$ cat config.mk
export PLATFORM = ihp-sg13g2
export DESIGN_NAME = bresenham_line
export DESIGN_NICKNAME = d
export VERILOG_FILES = /design/src/rtl/bresenham_pkg.sv /design/src/rtl/bresenham_line.sv
export SDC_FILE = /design/constraint.sdc
export NUM_CORES = 1
export LEC_CHECK = 0
export ABC_AREA = 1
export BUFFER_PORTS_ARGS = -buffer_cell sg13g2_buf_2
export CORE_AREA = 30 30 210 231
export DETAILED_ROUTE_END_ITERATION = 10
export DIE_AREA = 0 0 240 261
export GPL_ROUTABILITY_DRIVEN = 1
export SYNTH_ARGS = -nofsm -noshare
export SYNTH_HDL_FRONTEND = slang
export SYNTH_SLANG_ARGS = --single-unit
export TNS_END_PERCENT = 5
$ cat constraint.sdc
create_clock -name clock -period 2.35 [get_ports clock]
set_clock_uncertainty 0.15 [all_clocks]
set_input_delay 0.1175 -clock clock [delete_from_list [all_inputs] [get_ports clock]]
set_output_delay 0.1175 -clock clock [all_outputs]
set_load 0.05 [all_outputs]
$ cat src/rtl/bresenham_pkg.sv
// ---------------------------------------------------------------------------
// bresenham_pkg
// Shared types and helpers for the Bresenham line rasteriser.
//   coord_t           : unsigned grid coordinate at the default width
//   err_t             : signed error/delta term, two bits wider than coord_t
//   bresenham_state_t : engine states IDLE -> INIT -> EMIT
//   abs_diff()        : |a - b| on unsigned operands
//   step_up()         : 1 when the walk from 'from_c' to 'to_c' increases
// ---------------------------------------------------------------------------
package bresenham_pkg;

   localparam int unsigned DEF_COORD_W  = 10;
   localparam int unsigned DEF_GRID_DIM = 1024;

   typedef logic [DEF_COORD_W-1:0]        coord_t;
   typedef logic signed [DEF_COORD_W+1:0] err_t;

   typedef enum logic [1:0] {
      IDLE = 2'd0,
      INIT = 2'd1,
      EMIT = 2'd2
   } bresenham_state_t;

   // Absolute difference of two unsigned values, never wraps.
   function automatic logic [31:0] abs_diff(input logic [31:0] a, input logic [31:0] b);
      if (a >= b) begin
         return a - b;
      end else begin
         return b - a;
      end
   endfunction

   // Direction of travel along one axis: 1 = +1 step, 0 = -1 step.
   function automatic logic step_up(input logic [31:0] from_c, input logic [31:0] to_c);
      return (to_c > from_c);
   endfunction

endpackage : bresenham_pkg

$ cat src/rtl/bresenham_line.sv
// ---------------------------------------------------------------------------
// bresenham_line
// Rasterises one beam from the robot cell (x0,y0) to the scan endpoint
// (x1,y1) and streams the traversed cells over a valid/ready handshake.
// The endpoint cell carries point_last so the grid marks it occupied.
//
// Ports:
//   clock        in   system clock, posedge
//   reset_n      in   asynchronous active-low reset
//   start        in   one-cycle request, sampled only in IDLE
//   x0,y0        in   line start (robot cell), captured with start
//   x1,y1        in   line end (scan endpoint), captured with start
//   busy         out  registered; high from the cycle after start is
//                     accepted until the last cell handshakes
//   point_valid  out  point_x/point_y hold a valid cell
//   point_ready  in   downstream accepts the cell this cycle
//   point_x/y    out  current cell
//   point_last   out  current cell is the endpoint (qualified by valid)
//
// Build option:
//   BRESENHAM_BOUNDS_CHECK_EN - when defined, cells outside GRID_DIM are
//   not presented; the engine steps past them internally. An out-of-range
//   endpoint ends the line silently.
// ---------------------------------------------------------------------------
module bresenham_line
   import bresenham_pkg::*;
#(
   parameter int unsigned COORD_W  = DEF_COORD_W,
   parameter int unsigned GRID_DIM = DEF_GRID_DIM
) (
   input  logic               clock,
   input  logic               reset_n,
   input  logic               start,
   input  logic [COORD_W-1:0] x0,
   input  logic [COORD_W-1:0] y0,
   input  logic [COORD_W-1:0] x1,
   input  logic [COORD_W-1:0] y1,
   output logic               busy,
   output logic               point_valid,
   input  logic               point_ready,
   output logic [COORD_W-1:0] point_x,
   output logic [COORD_W-1:0] point_y,
   output logic               point_last
);

   // Error terms are two bits wider than a coordinate so |dx|+|dy| and
   // 2*err never overflow.
   localparam int unsigned EW = COORD_W + 2;

`ifdef BRESENHAM_BOUNDS_CHECK_EN
   localparam logic BOUNDS_EN = 1'b1;
`else
   localparam logic BOUNDS_EN = 1'b0;
`endif

   localparam logic [COORD_W-1:0] ONE      = COORD_W'(1);
   localparam logic signed [EW-1:0] ERR_ZERO = '0;

   // With the bounds check disabled every cell counts as inside the grid.
   function automatic logic in_grid(input logic [COORD_W-1:0] cx, input logic [COORD_W-1:0] cy);
      return (!BOUNDS_EN) || ((32'(cx) < GRID_DIM) && (32'(cy) < GRID_DIM));
   endfunction

   bresenham_state_t      state_q, state_d;
   logic [COORD_W-1:0]    x0_q, x0_d;
   logic [COORD_W-1:0]    y0_q, y0_d;
   logic [COORD_W-1:0]    x1_q, x1_d;
   logic [COORD_W-1:0]    y1_q, y1_d;
   logic [COORD_W-1:0]    cur_x_q, cur_x_d;
   logic [COORD_W-1:0]    cur_y_q, cur_y_d;
   logic signed [EW-1:0]  dx_q, dx_d;
   logic signed [EW-1:0]  dy_q, dy_d;
   logic signed [EW-1:0]  err_q, err_d;
   logic                  sx_pos_q, sx_pos_d;
   logic                  sy_pos_q, sy_pos_d;
   logic                  busy_q, busy_d;
   logic                  valid_q, valid_d;
   logic                  last_q, last_d;
   // at_end_q tracks "cur is the endpoint" independently of whether the
   // cell is visible, so a suppressed endpoint still terminates the line.
   logic                  at_end_q, at_end_d;

   logic signed [EW-1:0]  e2_s;
   logic                  step_x_s;
   logic                  step_y_s;
   logic [COORD_W-1:0]    nx_s;
   logic [COORD_W-1:0]    ny_s;
   logic signed [EW-1:0]  err_nx_s;
   logic                  adv_s;

   // One Bresenham step computed from the current (pre-step) error.
   always_comb begin
      e2_s     = err_q <<< 1;
      step_x_s = (e2_s >= dy_q);
      step_y_s = (e2_s <= dx_q);
      if (step_x_s) begin
         nx_s = sx_pos_q ? (cur_x_q + ONE) : (cur_x_q - ONE);
      end else begin
         nx_s = cur_x_q;
      end
      if (step_y_s) begin
         ny_s = sy_pos_q ? (cur_y_q + ONE) : (cur_y_q - ONE);
      end else begin
         ny_s = cur_y_q;
      end
      err_nx_s = err_q + (step_x_s ? dy_q : ERR_ZERO) + (step_y_s ? dx_q : ERR_ZERO);
      // A hidden cell advances on its own; a visible one waits for ready.
      adv_s    = valid_q ? point_ready : 1'b1;
   end

   // Next-state and datapath control for IDLE / INIT / EMIT.
   always_comb begin
      state_d  = state_q;
      x0_d     = x0_q;
      y0_d     = y0_q;
      x1_d     = x1_q;
      y1_d     = y1_q;
      cur_x_d  = cur_x_q;
      cur_y_d  = cur_y_q;
      dx_d     = dx_q;
      dy_d     = dy_q;
      err_d    = err_q;
      sx_pos_d = sx_pos_q;
      sy_pos_d = sy_pos_q;
      busy_d   = busy_q;
      valid_d  = valid_q;
      last_d   = last_q;
      at_end_d = at_end_q;

      case (state_q)
         IDLE: begin
            if (start) begin
               x0_d    = x0;
               y0_d    = y0;
               x1_d    = x1;
               y1_d    = y1;
               busy_d  = 1'b1;
               state_d = INIT;
            end else begin
               state_d = IDLE;
            end
         end

         INIT: begin
            dx_d     = $signed(EW'(abs_diff(32'(x0_q), 32'(x1_q))));
            dy_d     = -$signed(EW'(abs_diff(32'(y0_q), 32'(y1_q))));
            sx_pos_d = step_up(32'(x0_q), 32'(x1_q));
            sy_pos_d = step_up(32'(y0_q), 32'(y1_q));
            err_d    = dx_d + dy_d;
            cur_x_d  = x0_q;
            cur_y_d  = y0_q;
            at_end_d = (x0_q == x1_q) && (y0_q == y1_q);
            valid_d  = in_grid(x0_q, y0_q);
            last_d   = at_end_d && valid_d;
            state_d  = EMIT;
         end

         EMIT: begin
            if (adv_s) begin
               if (at_end_q) begin
                  state_d = IDLE;
                  busy_d  = 1'b0;
                  valid_d = 1'b0;
                  last_d  = 1'b0;
               end else begin
                  cur_x_d  = nx_s;
                  cur_y_d  = ny_s;
                  err_d    = err_nx_s;
                  at_end_d = (nx_s == x1_q) && (ny_s == y1_q);
                  valid_d  = in_grid(nx_s, ny_s);
                  last_d   = at_end_d && valid_d;
               end
            end else begin
               // Stalled by the consumer: hold everything.
               state_d = EMIT;
            end
         end

         default: begin
            state_d  = IDLE;
            busy_d   = 1'b0;
            valid_d  = 1'b0;
            last_d   = 1'b0;
            at_end_d = 1'b0;
         end
      endcase
   end

   // State and datapath registers with asynchronous reset.
   always_ff @(posedge clock or negedge reset_n) begin
      if (!reset_n) begin
         state_q  <= IDLE;
         x0_q     <= '0;
         y0_q     <= '0;
         x1_q     <= '0;
         y1_q     <= '0;
         cur_x_q  <= '0;
         cur_y_q  <= '0;
         dx_q     <= '0;
         dy_q     <= '0;
         err_q    <= '0;
         sx_pos_q <= 1'b0;
         sy_pos_q <= 1'b0;
         busy_q   <= 1'b0;
         valid_q  <= 1'b0;
         last_q   <= 1'b0;
         at_end_q <= 1'b0;
      end else begin
         state_q  <= state_d;
         x0_q     <= x0_d;
         y0_q     <= y0_d;
         x1_q     <= x1_d;
         y1_q     <= y1_d;
         cur_x_q  <= cur_x_d;
         cur_y_q  <= cur_y_d;
         dx_q     <= dx_d;
         dy_q     <= dy_d;
         err_q    <= err_d;
         sx_pos_q <= sx_pos_d;
         sy_pos_q <= sy_pos_d;
         busy_q   <= busy_d;
         valid_q  <= valid_d;
         last_q   <= last_d;
         at_end_q <= at_end_d;
      end
   end

   assign busy        = busy_q;
   assign point_valid = valid_q;
   assign point_x     = cur_x_q;
   assign point_y     = cur_y_q;
   assign point_last  = last_q;

endmodule : bresenham_line

After elaboration in Yosys (flattened, before gate mapping) --
Index checks and enable logic that the tools add are counted.
Word-level totals: bits of input ports 44, logic and storage cells 92, bits in registers 104, output and inout port bits 23
Cells by class: muxes and demuxes 37, bitwise operators 2, reductions and logical operators 8, $lt $le $gt $ge 6, equal/unequal tests 11, add/subtract/negate cells 12
Operators with widths (count):
- 2-to-1 mux 12 bit | 8
- 2-to-1 mux 10 bit | 8
- subtractor 10 x 10 -> 11 bit | 4
- == test 10 bit | 4
- one-hot mux 10 bit (2 select lines) | 2
- adder 12 bit | 3
- one-hot mux 12 bit (2 select lines) | 1
- adder 10 x 1 -> 10 bit, second input constant | 2
- >= comparator 10 bit | 2
- > comparator 10 bit | 2
- subtractor 10 x 1 -> 10 bit, second input constant | 2
- >= comparator 12 bit | 1
- <= comparator 12 bit | 1
- negator 12 bit | 1
- one-hot mux 1 bit (3 select lines) | 4
- 2-to-1 mux 1 bit | 11
- inequality test 2 bit, second input constant | 4
- one-hot mux 2 bit (3 select lines) | 1
- 2-to-1 mux 2 bit | 2
- AND reduction 2 bit | 2
- AND reduction 4 bit | 1
- inequality test 3 bit, second input constant | 1
- AND reduction 3 bit | 1
- == test 2 x 1 -> 1 bit, second input constant | 1
- other kinds (5) | 7

Logic depth before layout (Yosys ltp) --
Gate-level depths: netlist of the first run.
depth in word-level cells 8, mapped depth 38, gate-level depth less buffers 38

Worst setup path before layout of the first run --
No wires, ideal clock.
path type register to register, start reg y1_q[4], end reg err_q[9], library setup time 0.123 ns, path buffers 2, setup slack -0.198 ns, cell stages (with the launch flop) 29, data arrival time 2.275 ns, path through dfrbpq_1 nor2_2 nor2_2 nand2_1 o21ai_1 a21o_1 nand2_1 nand2_2 nand2_2 buf_4 nand2_1 o21ai_1 a21o_1 xnor2_1 nand2_1 or2_1 buf_2 nor2_2 inv_1 nor2_2 inv_2 nand2_1 xnor2_1 nand3_1 nand2_2 nand2_2 nor2b_2 nor2_2 a21oi_2
On the way: word-level cells in the longest chain between the ends 6, elaborated cells on any way between the ends 8, those cells by class 4 x add/sub; 1 x order compare; 3 x mux
Ends and longest elaborated chain:
- start, declared | RTL line bresenham_line.sv:68 | logic [COORD_W-1:0] y1_q, y1_d;
- start signal, assigned | RTL line bresenham_line.sv:213 | y1_q <= y1_d;
- subtractor 10 x 10 -> 11 bit (tied with other cells) | RTL line bresenham_pkg.sv:29 | return b - a;
- 2-to-1 mux 12 bit * | RTL line bresenham_pkg.sv:26 | if (a >= b) begin
- 2-to-1 mux 12 bit * | RTL line bresenham_line.sv:130 | case (state_q)
- negator 12 bit * | RTL line bresenham_line.sv:146 | dy_d = -$signed(EW'(abs_diff(32'(y0_q), 32'(y1_q))));
- adder 12 bit * | RTL line bresenham_line.sv:149 | err_d = dx_d + dy_d;
- one-hot mux 12 bit (2 select lines) * | RTL line bresenham_line.sv:130
- end signal, assigned | RTL line bresenham_line.sv:218 | err_q <= err_d;
- end, declared | RTL line bresenham_line.sv:73 | logic signed [EW-1:0] err_q, err_d;
Mark *: on every way between the ends. The rest lies on a longest branch, timed or not. The select of a mux whose other input is x is not followed. A chain may end at the register's enable or synchronous reset.

Worst setup path in the final report of the first run --
start reg x0_q[2], end reg sx_pos_q
On the way: word-level cells in the longest chain between the ends 1
Ends and longest elaborated chain:
- start, declared | RTL line bresenham_line.sv:65 | logic [COORD_W-1:0] x0_q, x0_d;
- start signal, assigned | RTL line bresenham_line.sv:193 | x0_q <= '0;
- start signal, assigned | RTL line bresenham_line.sv:210 | x0_q <= x0_d;
- > comparator 10 bit | RTL line bresenham_pkg.sv:35 | return (to_c > from_c);
- end signal, assigned | RTL line bresenham_line.sv:219 | sx_pos_q <= sx_pos_d;
- end, declared | RTL line bresenham_line.sv:74 | logic sx_pos_q, sx_pos_d;
No other way between the ends.

==> flow_metrics.py, run 1 <==
metrics = {
    "clock_network": {
        "numCtsBuffers": 17,
        "clk_pin_slew_ps": 30,
        "htreeDepth": 4,
        "insertion_delay_ps": 310,
        "cts_root_buf": "buf_8",
        "cts.sinks": 100,
        "clk_path_buf_depth": 2,
        "cts_tree": "built",
    },
    "die": {
        "die_h_um": 261,
        "dieWidth_um": 240,
        "die_area_um2": 62600,
        "initial_utilization_pct": 39.1,
        "pin_count": 67,
        "nWellTaps": 0,
        "num_rows": 53,
        "core_um2": 36000,
    },
    "global_route": {
        "grt_max_degree": 17,
        "antenna_found_initial": 0,
        "grt_overflow": 0,
        "grt_pass1_wl_um": 56100,
        "grt_pass1_vias": 8908,
        "track_usage_pct": 7.59,
    },
    "hold_path": {
        "min-delay-path-class": "in2reg",
        "min_path_cells": 4,
    },
    "placement": {
        "port_buffers": 66,
        "hpwl_um": 29400,
        "gp_congestion": 0.502,
    },
    "setup_path": {
        "critical-path-top-delay-family": "buffers and inverters",
        "crit_type": "reg2reg",
        "crit_cells": 34,
        "crit_path_end_kind": "flop",
        "r2r_slack_ps": -510,
        "startpoint": "x0_q[2]",
        "worstSetupEndpoint": "sx_pos_q",
        "setup.worst_path.start_class": "flop",
        "critical_path.slowest_cell": "dfrbpq_2",
        "reg2reg_from": "x0_q[2]",
        "critical_path_required_ps": 2390,
        "reg2reg_depth": 34,
        "cp_max_fo": 6,
        "critPathBufInv": 23,
        "max_stage_delay_ps": 200,
        "cp_common_cell": "buf_1",
        "worstReg2RegEnd": "sx_pos_q",
        "critPathArrivalTime_ps": 2900,
    },
    "drt": {
        "drtIter0Drc": 654,
        "vias": 9648,
        "wl_per_cell_um": 20.9,
        "drc": 0,
        "ant_nets": 0,
        "vias_per_cell": 5.43,
        "drt_first_pass_iters": 5,
        "routed_wl_um": 37100,
    },
    "sta": {
        "finalCriticalPeriod_ps": 2860,
        "max-slew-margin-rel_pct": 86.6,
        "rsz0062_at_grt": "yes",
        "drv_fanout": 1,
        "worstMarginPinSlew_ps": 336,
        "fin_crit_sh_pct": 122,
        "fin_ws_ps": -514,
        "finalSetupViolCount": 13,
        "holdWs_ps": 13.9,
        "finalMaxSlewViolations": 0,
        "finalHoldViolCount": 0,
        "fmax_mhz": 349,
    },
    "run": {
        "max-cap-violations": 0,
    },
    "layout": {
        "antennaDiodeCount": 0,
        "most-common-layout-cells": "buf_1, inv_1, nor2_1",
        "regArea_um2": 4930,
        "multi_input_area_um2": 8010,
        "num-fill-cells": 2087,
        "syn_to_final_growth_pct": 42.0,
        "final_common_cell": "buf_1",
        "drive_gt1_share_pct": 13.8,
        "fin_nets": 1808,
    },
    "outcome": {
        "violations": "fanout limit, setup timing",
        "status": "complete, but fails checks",
    },
    "synth": {
        "synth.distinct_cells": 33,
        "ys_warn_count": 1,
        "synthesis.nets": 1205,
        "postSynthCellCount": 1161,
        "syn-cell-area_um2": 14100,
        "synth_area_per_cell_um2": 12.1,
        "synth-seq-cells": 100,
        "synth_seq_area_share_pct": 34.8,
    },
}
## cell type report
| type | instances | area share (%) |
|---|---|---|
| inverters | 177 | 5.22 |
| clock inverters | 12 | 0.327 |
| repair buffers | 623 | 25.8 |
| multi-input cells | 845 | 40.1 |
| clock buffers | 20 | 3.86 |
| flip-flops and latches | 100 | 24.7 |
## worst reg2reg max path: cells and delay by family, from the launching register on
family,cells,stage delay [ps]
compound gates,3,320
buf+inv,23,1550
flops,1,200
simple gates,8,520
## registers in the layout, indices dropped and copies added, names as in the netlist
register,count
y1_q,10
err_q,11
point_valid,1
dx_q,10
sy_pos_q,1
x0_q,10
sx_pos_q,1
point_x,10
busy,1
x1_q,10
y0_q,10
point_last,1
state_q,2
point_y,10
dy_q,11
at_end_q,1
## kinds of logic (layout without fill, tap and decap cells)
| family | Yosys count | after routing | share of synthesized area, % |
|---|---|---|---|
| AND/OR/NAND/NOR | 466 | 466 | 27.0 |
| AO/OA/AOI/OAI | 296 | 296 | 20.0 |
| buffers and inverters | 216 | 832 | 9.50 |
| flip-flops | 100 | 100 | 34.8 |
| XOR/XNOR | 80 | 80 | 8.26 |
| multiplexers | 3 | 3 | 0.387 |
## worst min path at each step
stage | startpoint | endpoint | slack, ps
2_1_floorplan | reset_n | at_end_q | 60
3_3_place_gp | point_last | point_last | 140
3_5_place_dp | busy | busy | 140
4_1_cts | start | busy | 20
5_1_grt | start | busy | 4
6_report | start | busy | 10
## Yosys cell counts (all sizes together)
cell | n | area, um2
and2 | 2 | 18.1
mux2 | 3 | 54.4
a221oi | 7 | 102
buf | 39 | 316
nand4 | 11 | 120
a21oi | 148 | 1350
dfrbpq | 100 | 4900
a21o | 12 | 154
xnor2 | 63 | 914
nand3 | 31 | 281
a22oi | 22 | 239
xor2 | 17 | 247
nor2b | 13 | 122
nor3 | 14 | 134
o21ai | 107 | 971
nand2b | 34 | 314
nand3b | 2 | 25.4
nor4 | 5 | 54.4
nor2 | 189 | 1440
nand2 | 163 | 1270
or2 | 2 | 18.1
inv | 177 | 1020
## metal layers
| metal | wire length, um | share of wire, % | GRT usage, % |
|---|---|---|---|
| Metal2 | 20500 | 55 | 20.6 |
| Metal3 | 14200 | 38 | 10.7 |
| Metal4 | 2380 | 6.4 | 0.138 |
| Metal5 | 16 | 0.043 | 0 |
## metrics by stage
step | setup WS (ps) | area (um2) | cells | util, % | setup TNS [ps]
final | -514 | 20000 | 1777 | 55.5 | -3620
after global routing | -673 | 20000 | 1777 | 55.5 | -6300
after floorplan | -156 | 14100 | 1161 | - | -541
after detailed placement | -482 | 17800 | 1649 | 49.6 | -2960
after CTS | -393 | 19500 | 1729 | 54.2 | -2280
after global placement | -453 | 17800 | 1649 | 49.6 | -2640
## timing repair
action	in CTS	in global routing
pin swaps	17	37
gates cloned	0	0
hold endpoints to repair	45	0
setup endpoints to repair	10	14
gates resized for setup	25	43
hold buffers	42	0
setup buffers	6	49
Power of run 1 is left out: the tool's default activity adds up to more than one toggle a clock period on the data nets, which glitch-free logic cannot reach.
==> run 2: changes to the inputs <==
Settings changed: CORE_AREA 30 30 210 231 to 30 30 183 201, DIE_AREA 0 0 240 261 to 0 0 213 231, PLACE_DENSITY set to 0.78.
==> run 2 against run 1 <==
Non-clock buffer count shrank 45. Cell count shrank 2.5%. Die area shrank 21%. Wire length grew 4.6%. The run still ends with fanout limit, setup timing unresolved. Critical path type unchanged. Hold slack gained 20 ps. Sequential share of layout area grew 0.29 points. Via count grew 3.9%.
==> flow_metrics.py, run 2 (synthesis gave the netlist of run 1 again) <==
metrics = {
    "run": {
        "max-cap-violations": 0,
    },
    "setup_path": {
        "cp_common_cell": "o21ai_1",
        "critPathArrivalTime_ps": 2800,
        "cp_max_fo": 4,
        "critical-path-top-delay-family": "simple AND/OR/NAND/NOR gates",
        "crit_type": "reg2reg",
        "critical_path.slowest_cell": "dfrbpq_2",
        "reg2reg_from": "sx_pos_q",
        "critPathBufInv": 2,
        "max_stage_delay_ps": 210,
        "r2r_slack_ps": -430,
        "worstReg2RegEnd": "at_end_q",
        "setup.worst_path.start_class": "flop",
        "reg2reg_depth": 24,
        "path_cells": "xor2_1 > nor2_1 > a21oi_1 > nor2b_1 > a21oi_1 > nand2_1 > nand3_1 > nand2_1 > nand2_2 > o21ai_1 > nand2_1 > o21ai_1 > o21ai_1 > xnor2_1 > o21ai_1 > inv_1 > nor2_1 > nor4_2 > nand2_2 > nor4_2 > buf_2 > or2_1 > a22oi_1 > o21ai_1",
        "crit_path_end_kind": "flop",
        "critical_path_required_ps": 2370,
    },
    "layout": {
        "fin_nets": 1763,
        "multi_input_area_um2": 8130,
        "regArea_um2": 4940,
        "num-fill-cells": 1114,
        "fin_cells": 1732,
        "reg_top3": "dy_q: 11 flops, err_q: 11 flops",
        "final_common_cell": "buf_1",
        "post-route-cell-area_um2": 19800,
        "most-common-layout-cells": "buf_1, inv_1, nor2_1",
        "drive_gt1_share_pct": 16.4,
        "syn_to_final_growth_pct": 40.7,
        "fin_util_pct": 76.2,
        "antennaDiodeCount": 0,
    },
    "outcome": {
        "violations": "fanout limit, setup timing",
        "status": "complete, but fails checks",
    },
    "global_route": {
        "grt_pass1_wl_um": 57800,
        "track_usage_pct": 9.96,
        "grt_pass1_vias": 9043,
        "grt_max_degree": 17,
        "grt_overflow": 0,
        "antenna_found_initial": 0,
    },
    "placement": {
        "gp_congestion": 0.519,
        "dpl_cell_area_um2": 17600,
        "post-place-cells": 1626,
        "port_buffers": 66,
        "hpwl_um": 28800,
    },
    "sta": {
        "fmax_mhz": 360,
        "finalMaxSlewViolations": 0,
        "worstMarginPinSlew_ps": 404,
        "finalHoldViolCount": 0,
        "rsz0062_at_grt": "yes",
        "max-slew-margin-rel_pct": 83.9,
        "fin_setup_tns_ps": -2840,
        "finalSetupViolCount": 10,
        "fin_ws_ps": -429,
        "finalCriticalPeriod_ps": 2780,
        "drv_fanout": 1,
        "fin_crit_sh_pct": 118,
    },
    "hold_path": {
        "min-delay-path-class": "in2reg",
        "min-delay-start": "start",
        "holdPathEnd": "busy",
        "min_path_cells": 4,
    },
    "die": {
        "num_rows": 45,
        "pin_count": 67,
        "nWellTaps": 0,
        "core_um2": 26000,
        "die_area_um2": 49200,
        "dieWidth_um": 213,
        "initial_utilization_pct": 54.2,
        "die_h_um": 231,
    },
    "drt": {
        "ant_nets": 0,
        "vias_per_cell": 5.79,
        "vias": 10000,
        "wl_per_cell_um": 22.4,
        "routed_wl_um": 38800,
        "route.metal4.wl_um": 4590,
        "drtIter0Drc": 898,
        "drt_first_pass_iters": 5,
        "metal2Wirelength_um": 20100,
        "wl_metal3_um": 14000,
        "drc": 0,
    },
    "clock_network": {
        "insertion_delay_ps": 310,
        "cts.sinks": 100,
        "clk_pin_slew_ps": 30,
        "clk_path_buf_depth": 2,
        "cts_root_buf": "buf_8",
        "cts_tree": "built",
        "htreeDepth": 4,
        "numCtsBuffers": 17,
    },
}
[run 2: final cells by class]
cell class / count / share of cell area, %
multi-input combinational: 845 / 41.1
sequential: 100 / 25.0
clock buffer: 20 / 3.90
inverter: 177 / 5.33
clock inverter: 12 / 0.330
timing repair buffer: 578 / 24.4
[run 2: how the worst max path moves through the flow]
stage,from,end,cells past startpoint
6_report,sx_pos_q,at_end_q,24
5_1_grt,sx_pos_q,at_end_q,24
4_1_cts,err_q[5],at_end_q,24
3_5_place_dp,err_q[1],at_end_q,29
3_3_place_gp,err_q[1],at_end_q,29
2_1_floorplan,y1_q[2],err_q[9],28
[run 2: tightest hold or removal path, stage by stage]
cell and delay (ps):
buf_2 60, nor3_1 80, nor4_1 70, o21ai_1 80
[run 2: per-layer routing]
metal | vias up | share of wire, % | global-route usage [%]
Metal3 | 612 | 36 | 13.2
Metal5 | - | 0.20 | 0
Metal1 | 4959 | - | -
Metal4 | 14 | 12 | 1.20
Metal2 | 4435 | 52 | 27.0
[run 2: what timing repair did]
item | 4_1_cts | 5_1_grt
setup endpoints to repair | 10 | 16
pin swaps | 9 | 61
endpoints found under the hold margin | 44 | 0
hold buffers | 42 | 0
gates resized for setup | 22 | 90
setup buffers | 5 | 28
[run 2: per-stage QoR]
stage                     hold slack (ps)  setup slack, ps
final                                33.5             -429
after floorplan                      64.5             -156
after global routing                 35.7             -607
after global placement                138             -437
after detailed placement              141             -518
after CTS                            25.1             -416
Power of run 2 is left out for the same reason.
